File: config.mk
export PLATFORM = ihp-sg13g2
export DESIGN_NAME = bus_timer
export DESIGN_NICKNAME = d
export VERILOG_FILES = /design/src/rtl/bus_timer.sv
export SDC_FILE = /design/constraint.sdc
export NUM_CORES = 1
export LEC_CHECK = 0
export CAP_MARGIN = 20
export CORE_MARGIN = 18
export CORE_UTILIZATION = 55
export DETAILED_ROUTE_END_ITERATION = 7
export DONT_BUFFER_PORTS = 1
export PLACE_DENSITY = 0.72
export RECOVER_POWER = 50
export SLEW_MARGIN = 30
export SYNTH_ARGS = -nofsm -noshare
export SYNTH_HDL_FRONTEND = slang
export SYNTH_SLANG_ARGS = --single-unit
File: constraint.sdc
create_clock -name clk -period 3.96 [get_ports clk]
set_input_delay 0.594 -clock clk [delete_from_list [all_inputs] [get_ports clk]]
set_output_delay 0.594 -clock clk [all_outputs]
set_load 0.01 [all_outputs]
File: src/rtl/bus_timer.sv
// rtl/bus_timer.sv - memory-mapped machine timer responder (MTIME/MTIMECMP/CTRL/PRESCALE/STATUS)
module bus_timer #(
    parameter logic [63:0] BASE_ADDR        = 64'h0000_0000_2000_0000,
    parameter logic [31:0] DEFAULT_PRESCALE = 32'd0
) (
    input  logic        clk,
    input  logic        rst_n,
    input  logic [63:0] addr,
    input  logic [2:0]  rd_ctrl,
    input  logic [2:0]  wr_ctrl,
    input  logic [63:0] data_in,
    output logic [63:0] data_out,
    output logic        valid,
    output logic        timer_irq
);

    logic [63:0] mtime_q, mtime_d;
    logic [63:0] mtimecmp_q, mtimecmp_d;
    logic [1:0]  ctrl_q, ctrl_d;
    logic [31:0] prescale_q, prescale_d;
    logic [31:0] pcnt_q, pcnt_d;
    logic        pend_q, pend_d;
    logic        irq_q, irq_d;
    logic [63:0] data_q, data_d;
    logic        valid_q, valid_d;

    logic        hit;
    logic [2:0]  lane;
    logic [8:0]  sel;
    logic        w_act, r_act;
    logic [1:0]  w_size, r_size;
    logic        w_ok;
    logic [7:0]  bmask;
    logic [63:0] bitmask;
    logic [63:0] wdata;
    logic        we_mtime, we_cmp, we_ctrl, we_pre, we_stat;
    logic        tick, cmp, w1c;
    logic [63:0] rreg, rsh, rext;

    // Natural alignment: the low address bits covered by the access size must be zero.
    function automatic logic is_aligned(input logic [1:0] sz, input logic [2:0] ln);
        case (sz)
            2'd0:    return 1'b1;
            2'd1:    return ~ln[0];
            2'd2:    return ln[1:0] == 2'b00;
            default: return ln == 3'b000;
        endcase
    endfunction

    function automatic logic [7:0] size_mask(input logic [1:0] sz);
        case (sz)
            2'd0:    return 8'h01;
            2'd1:    return 8'h03;
            2'd2:    return 8'h0F;
            default: return 8'hFF;
        endcase
    endfunction

    assign hit  = (addr[63:12] == BASE_ADDR[63:12]);
    assign lane = addr[2:0];
    assign sel  = addr[11:3];

    // Decode access sizes from the load/store encodings.
    always_comb begin
        w_act  = 1'b1;
        w_size = 2'd0;
        case (wr_ctrl)
            3'd1:    w_size = 2'd0;
            3'd2:    w_size = 2'd1;
            3'd3:    w_size = 2'd2;
            3'd4:    w_size = 2'd3;
            default: w_act = 1'b0;
        endcase
        r_act  = (rd_ctrl != 3'd0);
        case (rd_ctrl)
            3'd3, 3'd4: r_size = 2'd1;
            3'd5, 3'd6: r_size = 2'd2;
            3'd7:       r_size = 2'd3;
            default:    r_size = 2'd0;
        endcase
    end

    // Byte-enable mask and lane-shifted store data for the addressed register.
    always_comb begin
        w_ok  = hit & w_act & is_aligned(w_size, lane);
        bmask = size_mask(w_size) << lane;
        for (int i = 0; i < 8; i++) begin
            bitmask[i*8 +: 8] = {8{bmask[i]}};
        end
        wdata    = data_in << {lane, 3'b000};
        we_mtime = w_ok & (sel == 9'd0);
        we_cmp   = w_ok & (sel == 9'd1);
        we_ctrl  = w_ok & (sel == 9'd2);
        we_pre   = w_ok & (sel == 9'd3);
        we_stat  = w_ok & (sel == 9'd4);
    end

    // Counter, compare and register write next-state; a bus write to MTIME suppresses the tick.
    always_comb begin
        tick   = ctrl_q[0] & (pcnt_q == prescale_q);
        pcnt_d = pcnt_q;
        if (ctrl_q[0]) begin
            pcnt_d = tick ? 32'd0 : pcnt_q + 32'd1;
        end
        if (we_pre) begin
            pcnt_d = 32'd0;
        end
        mtime_d = tick ? mtime_q + 64'd1 : mtime_q;
        if (we_mtime) begin
            mtime_d = (mtime_q & ~bitmask) | (wdata & bitmask);
        end
        mtimecmp_d = we_cmp ? ((mtimecmp_q & ~bitmask) | (wdata & bitmask)) : mtimecmp_q;
        ctrl_d     = we_ctrl ? ((ctrl_q & ~bitmask[1:0]) | (wdata[1:0] & bitmask[1:0])) : ctrl_q;
        prescale_d = we_pre ? ((prescale_q & ~bitmask[31:0]) | (wdata[31:0] & bitmask[31:0]))
                            : prescale_q;
        cmp    = (mtime_q >= mtimecmp_q);
        w1c    = we_stat & bmask[0] & wdata[0];
        pend_d = cmp | (pend_q & ~w1c);
        irq_d  = pend_q & ctrl_q[1];
    end

    // Read path: select register from pre-update state, shift lane down, extend per load type.
    always_comb begin
        case (sel)
            9'd0:    rreg = mtime_q;
            9'd1:    rreg = mtimecmp_q;
            9'd2:    rreg = {62'd0, ctrl_q};
            9'd3:    rreg = {32'd0, prescale_q};
            9'd4:    rreg = {63'd0, pend_q};
            default: rreg = 64'd0;
        endcase
        rsh = rreg >> {lane, 3'b000};
        case (rd_ctrl)
            3'd1:    rext = {{56{rsh[7]}}, rsh[7:0]};
            3'd2:    rext = {56'd0, rsh[7:0]};
            3'd3:    rext = {{48{rsh[15]}}, rsh[15:0]};
            3'd4:    rext = {48'd0, rsh[15:0]};
            3'd5:    rext = {{32{rsh[31]}}, rsh[31:0]};
            3'd6:    rext = {32'd0, rsh[31:0]};
            default: rext = rsh;
        endcase
        valid_d = hit & r_act;
        data_d  = data_q;
        if (valid_d) begin
            data_d = is_aligned(r_size, lane) ? rext : 64'd0;
        end
    end

    // State registers with asynchronous reset.
    always_ff @(posedge clk or negedge rst_n) begin
        if (!rst_n) begin
            mtime_q    <= 64'd0;
            mtimecmp_q <= 64'hFFFF_FFFF_FFFF_FFFF;
            ctrl_q     <= 2'd0;
            prescale_q <= DEFAULT_PRESCALE;
            pcnt_q     <= 32'd0;
            pend_q     <= 1'b0;
            irq_q      <= 1'b0;
            data_q     <= 64'd0;
            valid_q    <= 1'b0;
        end else begin
            mtime_q    <= mtime_d;
            mtimecmp_q <= mtimecmp_d;
            ctrl_q     <= ctrl_d;
            prescale_q <= prescale_d;
            pcnt_q     <= pcnt_d;
            pend_q     <= pend_d;
            irq_q      <= irq_d;
            data_q     <= data_d;
            valid_q    <= valid_d;
        end
    end

    assign data_out  = data_q;
    assign valid     = valid_q;
    assign timer_irq = irq_q;

endmodule
==> results of run 1 <==
critical path: cells and delay by family:
kind                   cells  cell delay (ns)
AOI/OAI and AO/OA          2             0.15
and+or+nand+nor            5             1.25
buffers and inverters      4             0.93
cell families (layout without fill, tap and decap cells):
kind of cell	after synthesis	in the layout	synth area share (%)
simple gates	991	991	23.8
compound gates	629	629	17.1
buf+inv	467	295	12.0
flops	261	261	33.9
mux	187	187	10.5
xor+xnor	67	67	2.58
worst paths after layout:
check                                            start  depth (start not counted)  slack (ns)                 endpoint
worst max-delay path                          addr[59]                         11        1.21  mtime_q[58]$_DFFE_PN0P_
worst min-delay path             ctrl_q[1]$_DFFE_PN0P_                          1        0.30      timer_irq$_DFF_PN0_
worst max register to register  pcnt_q[18]$_DFFE_PN0P_                         10        1.45  mtime_q[61]$_DFFE_PN0P_
worst min register to register   ctrl_q[1]$_DFFE_PN0P_                          1        0.30      timer_irq$_DFF_PN0_
max in group asynchronous                        rst_n                          0        3.33   pcnt_q[15]$_DFFE_PN0P_
min in group asynchronous                        rst_n                          0        0.44  mtime_q[55]$_DFFE_PN0P_
sequential cells by signal, summed over array words and instances, names as in the netlist:
name        flops
pcnt_q         32
valid           1
mtimecmp_q     64
prescale_q     32
data_out       64
timer_irq       1
ctrl_q          2
pend_q          1
mtime_q        64
synthesized netlist by cell type, types with 50 or more instances:
library cell / n / area share (%)
a21oi_1: 206 / 5.0
a221oi_1: 79 / 3.0
a22oi_1: 111 / 3.2
and2_1: 81 / 2.0
buf_1: 213 / 4.1
buf_2: 89 / 2.1
dfrbpq_1: 261 / 34
inv_1: 87 / 1.3
mux2_1: 158 / 7.6
nand2_1: 197 / 3.8
nand2b_1: 72 / 1.7
nand3_1: 68 / 1.6
nand4_1: 52 / 1.5
nor2_1: 202 / 3.9
nor2b_1: 55 / 1.3
nor3_1: 85 / 2.0
nor4_1: 50 / 1.4
o21ai_1: 204 / 4.9
xnor2_1: 51 / 2.0
per-layer routing:
| metal | GRT usage [%] | wire [µm] | up-vias |
|---|---|---|---|
| Metal5 | 0 | 289 | - |
| Metal4 | 1.70 | 8980 | 47 |
| Metal3 | 23.5 | 45900 | 1152 |
| Metal2 | 31.6 | 42700 | 9453 |
| Metal1 | - | - | 8983 |
area by class of cell:
cell class	instances	area (µm²)	share of cell area [%]
Inverter	87	474	1.29
Clock buffer	50	2050	5.57
Timing Repair Buffer	158	1150	3.12
Sequential cell	261	12800	34.7
Multi-Input combinational cell	1874	20400	55.3
power by group:
| part | switching, mW | internal, mW | total (mW) |
|---|---|---|---|
| Sequential | 0.00000000000000360 | 3.51 | 3.51 |
| Clock | 0.866 | 1.65 | 2.51 |
| Combinational | 0.192 | 0.125 | 0.317 |
| Total | 1.06 | 5.28 | 6.34 |
metrics by stage:
step	worst slack, ns	std cells	utilization (%)	power (mW)	instance area, µm²
2_1_floorplan	1.98	2602	-	3.80	37700
3_3_place_gp	0.981	2380	51.1	3.85	34800
3_5_place_dp	0.916	2380	51.1	3.85	34800
4_1_cts	1.24	2430	54.1	6.32	36800
5_1_grt	1.11	2430	54.1	6.45	36800
6_report	1.21	2430	54.1	6.34	36800
==> flow_summary.json, run 1 <==
{
  "antenna_left": 0,
  "netlist_instances": 2602,
  "syn_area_mm2": 0.0377,
  "fill_cells": 3755,
  "grt_usage_pct": 14.0,
  "p_leak_nw": 2140,
  "hold_path_class": "flop to flop",
  "cts_root_buf": "buf_8",
  "grt_start_max_net_pins": 262,
  "grt_pass1_wl_um": 143000,
  "dp_hpwl_um": 77100,
  "fin_tns_setup_ns": 0,
  "antenna_found_initial": 0,
  "via_per_inst": 8.08,
  "n_antenna_cell": 0,
  "setup_viol": 0,
  "core-area_mm2": 0.0681,
  "final_common_cell": "dfrbpq_1",
  "die_h_um": 298,
  "tightest_slew_ns": 0.628,
  "vdd_drop_max_uv": 3710,
  "fin_crit_ns": 2.75,
  "cp_max_fo": 8,
  "clkSinkCount": 261,
  "drive_gt1_share_pct": 2.96,
  "tap_cells": 0,
  "powerDensity_mw_per_mm2": 172,
  "drv_fanout": 0,
  "timing.hold.ws_ns": 0.304,
  "dr.pass1.iters": 5,
  "route.vias.total": 19600,
  "wl_per_cell_um": 40.3,
  "yosysUniqueCellTypes": 37,
  "grt_pass1_vias": 18600,
  "max_cap_viol_count": 0,
  "outcome": "finished, final reports clean",
  "post-route-period-util_pct": 69.5,
  "worstSetupPathType": "primary input to flop",
  "mostFrequentLayoutCells": "dfrbpq_1 (261), a21oi_1 (206), o21ai_1 (204)",
  "crit_required_ns": 4.14,
  "initial_core_util_pct": 55.3,
  "slew_viol_final": 0,
  "numCtsBuffers": 42,
  "syn_nets": 2738,
  "finClkSkew_ns": 0.0152,
  "clk_pin_slew_worst_paths_ns": 0.03,
  "end_kind": "flop",
  "cp_common_cell": "buf_1",
  "fmax_mhz": 363,
  "relSlewSlack_pct": 74.9,
  "synth_warnings": 1,
  "rows": 69,
  "ys_seq_area_share_pct": 33.9,
  "rsz0062_at_grt": "false",
  "holdBufCountCts": 0,
  "io_pins": 202,
  "drc_errors": 0,
  "drtIter0Drc": 1977,
  "ys.flop_type": "dfrbpq_1",
  "dieArea_mm2": 0.0886,
  "path_cells": "nor4_1 > nand4_1 > nor3_1 > buf_1 > and4_1 > buf_1 > buf_1 > buf_1 > nand2_1 > o21ai_1 > a221oi_1",
  "gr-total-overflow": 0,
  "crit_arrival_ns": 2.94,
  "synthToLayoutAreaGrowth_pct": -2.27,
  "htree_levels": 3,
  "clk_latency_ns": 0.33,
  "gp_congestion": 0.584,
  "cts_resized": 0,
  "postCtsSetupBuffers": 0,
  "syn_avg_cell_area_um2": 14.5,
  "ys_ff_latch": 261,
  "fp.dieW_um": 298,
  "cts_buffer_depth": 3,
  "start_kind": "primary input",
  "layout.nets": 2560,
  "timing.final.hold_violations": 0,
  "cts_tree": "done",
  "port_buffers": 0,
  "wl_um": 97900,
  "critical-path-max-stage-delay_ns": 0.52,
  "critical_path.slowest_cell": "nor3_1"
}
No activity file was read; power rests on OpenSTA's default activity.
==> run 2, diff against run 1 <==
Clock period 3.96 ns to 2.61 ns, I/O delays scaled along.
==> flow_summary.json, run 2 (synthesis gave the netlist of run 1 again) <==
{
  "outcome": "finished, final reports clean",
  "relSlewSlack_pct": 75.6,
  "cp_max_fo": 8,
  "timing.final.hold_violations": 0,
  "routed-wl-metal4_um": 9660,
  "initial_core_util_pct": 55.3,
  "end_kind": "flop",
  "rr_startpoint": "pcnt_q[18]$_DFFE_PN0P_",
  "fp.dieW_um": 298,
  "numCtsBuffers": 42,
  "cts_root_buf": "buf_8",
  "dr_wl_metal3_um": 45700,
  "grt_pass1_vias": 18600,
  "rr_endpoint": "mtime_q[23]$_DFFE_PN0P_",
  "post-route-period-util_pct": 89.4,
  "crit_arrival_ns": 2.51,
  "wl_um": 98900,
  "drive_gt1_share_pct": 3.84,
  "route.vias.total": 19800,
  "fmax_mhz": 429,
  "gp_congestion": 0.574,
  "clk_pin_slew_worst_paths_ns": 0.03,
  "wl_per_cell_um": 40.0,
  "final_common_cell": "dfrbpq_1",
  "setup_viol": 0,
  "fin_crit_ns": 2.33,
  "p_leak_nw": 2120,
  "final_util_pct": 54.7,
  "crit_required_ns": 2.78,
  "powerDensity_mw_per_mm2": 258,
  "clk_latency_ns": 0.32,
  "dr.pass1.iters": 5,
  "reg2regPathDepth": 8,
  "dieArea_mm2": 0.0886,
  "clkSinkCount": 261,
  "postCtsSetupBuffers": 0,
  "mostFrequentLayoutCells": "dfrbpq_1 (261), a21oi_1 (206), o21ai_1 (204)",
  "grt_usage_pct": 14.2,
  "vdd_drop_max_uv": 4780,
  "rsz0062_at_grt": "false",
  "start_kind": "flop",
  "dp_hpwl_um": 78200,
  "io_pins": 202,
  "drc_errors": 0,
  "n_antenna_cell": 0,
  "hold_path_class": "primary input to flop",
  "antenna_found_initial": 0,
  "via_per_inst": 8.01,
  "synthToLayoutAreaGrowth_pct": -1.12,
  "worstSetupPathType": "flop to flop",
  "rrSetupSlack_ns": 0.28,
  "tap_cells": 0,
  "drtIter0Drc": 1938,
  "port_buffers": 0,
  "grt_start_max_net_pins": 262,
  "max_cap_viol_count": 0,
  "drv_fanout": 0,
  "slew_viol_final": 0,
  "holdCritStartpoint": "data_in[7]",
  "die_h_um": 298,
  "core-area_mm2": 0.0681,
  "fill_cells": 3783,
  "layout.nets": 2605,
  "holdBufCountCts": 0,
  "tightest_slew_ns": 0.613,
  "gr-total-overflow": 0,
  "fin_tns_setup_ns": 0,
  "wl_metal2_um": 43200,
  "antenna_left": 0,
  "rows": 69,
  "whs_endpoint": "mtimecmp_q[7]$_DFFE_PN1P_",
  "grt_pass1_wl_um": 144000,
  "hold_depth": 1,
  "finClkSkew_ns": 0.0103,
  "cts_tree": "done",
  "htree_levels": 3,
  "cts_buffer_depth": 3,
  "cts_resized": 0
}
-- run 2: changes by cell type in the layout (fill, tap and decap cells not counted) --
cell and delta:
buf_1 +22, buf_16 +1, buf_2 +20, buf_8 +2
-- run 2: final cells by class --
cell class	instances	area [µm²]	share of cell area, %
Inverter	87	474	1.27
Sequential cell	261	12800	34.3
Timing Repair Buffer	203	1580	4.25
Multi-Input combinational cell	1874	20400	54.7
Clock buffer	50	2050	5.50
-- run 2: worst max-delay path, cell delays in order, from the launching register on --
cell and delay [ns]:
dfrbpq_1 0.27, xnor2_1 0.13, nand2_1 0.14, nor4_2 0.25, nand4_1 0.44, nor4_1 0.61
buf_1 0.21, nor3_1 0.06, a221oi_1 0.09
-- run 2: metal layers --
metal	global-route usage, %	share of wire (%)	vias to the layer above
Metal5	0	0.36	-
Metal4	1.76	9.8	36
Metal2	32.9	44	9489
Metal1	-	-	9074
Metal3	23.2	46	1214
-- run 2: worst max-delay path by stage --
stage                              start                    endpoint  slack [ns]
6_report          pcnt_q[18]$_DFFE_PN0P_     mtime_q[23]$_DFFE_PN0P_        0.28
5_1_grt        prescale_q[6]$_DFFE_PN0P_     mtime_q[58]$_DFFE_PN0P_        0.22
4_1_cts           pcnt_q[18]$_DFFE_PN0P_     mtime_q[23]$_DFFE_PN0P_        0.38
3_5_place_dp                    addr[37]  prescale_q[19]$_DFFE_PN0P_        0.21
3_3_place_gp                    addr[37]    data_out[28]$_DFFE_PN0P_        0.30
2_1_floorplan                    addr[5]      pcnt_q[24]$_DFFE_PN0P_        0.83
-- run 2: power by group --
group	internal [mW]	switching, mW
registers	5.32	0.00000000000000549
logic	0.195	0.285
clock network	2.50	1.31
-- run 2: stage by stage --
stage | setup slack, ns | power (mW) | area (µm²) | hold slack, ns | cells
after detailed placement | 0.206 | 5.84 | 35200 | 0.290 | 2425
final | 0.277 | 9.61 | 37300 | 0.145 | 2475
after floorplan | 0.832 | 5.77 | 37700 | 0.264 | 2602
after global placement | 0.296 | 5.83 | 35200 | 0.292 | 2425
after CTS | 0.381 | 9.59 | 37300 | 0.119 | 2475
after global routing | 0.220 | 9.80 | 37300 | 0.111 | 2475
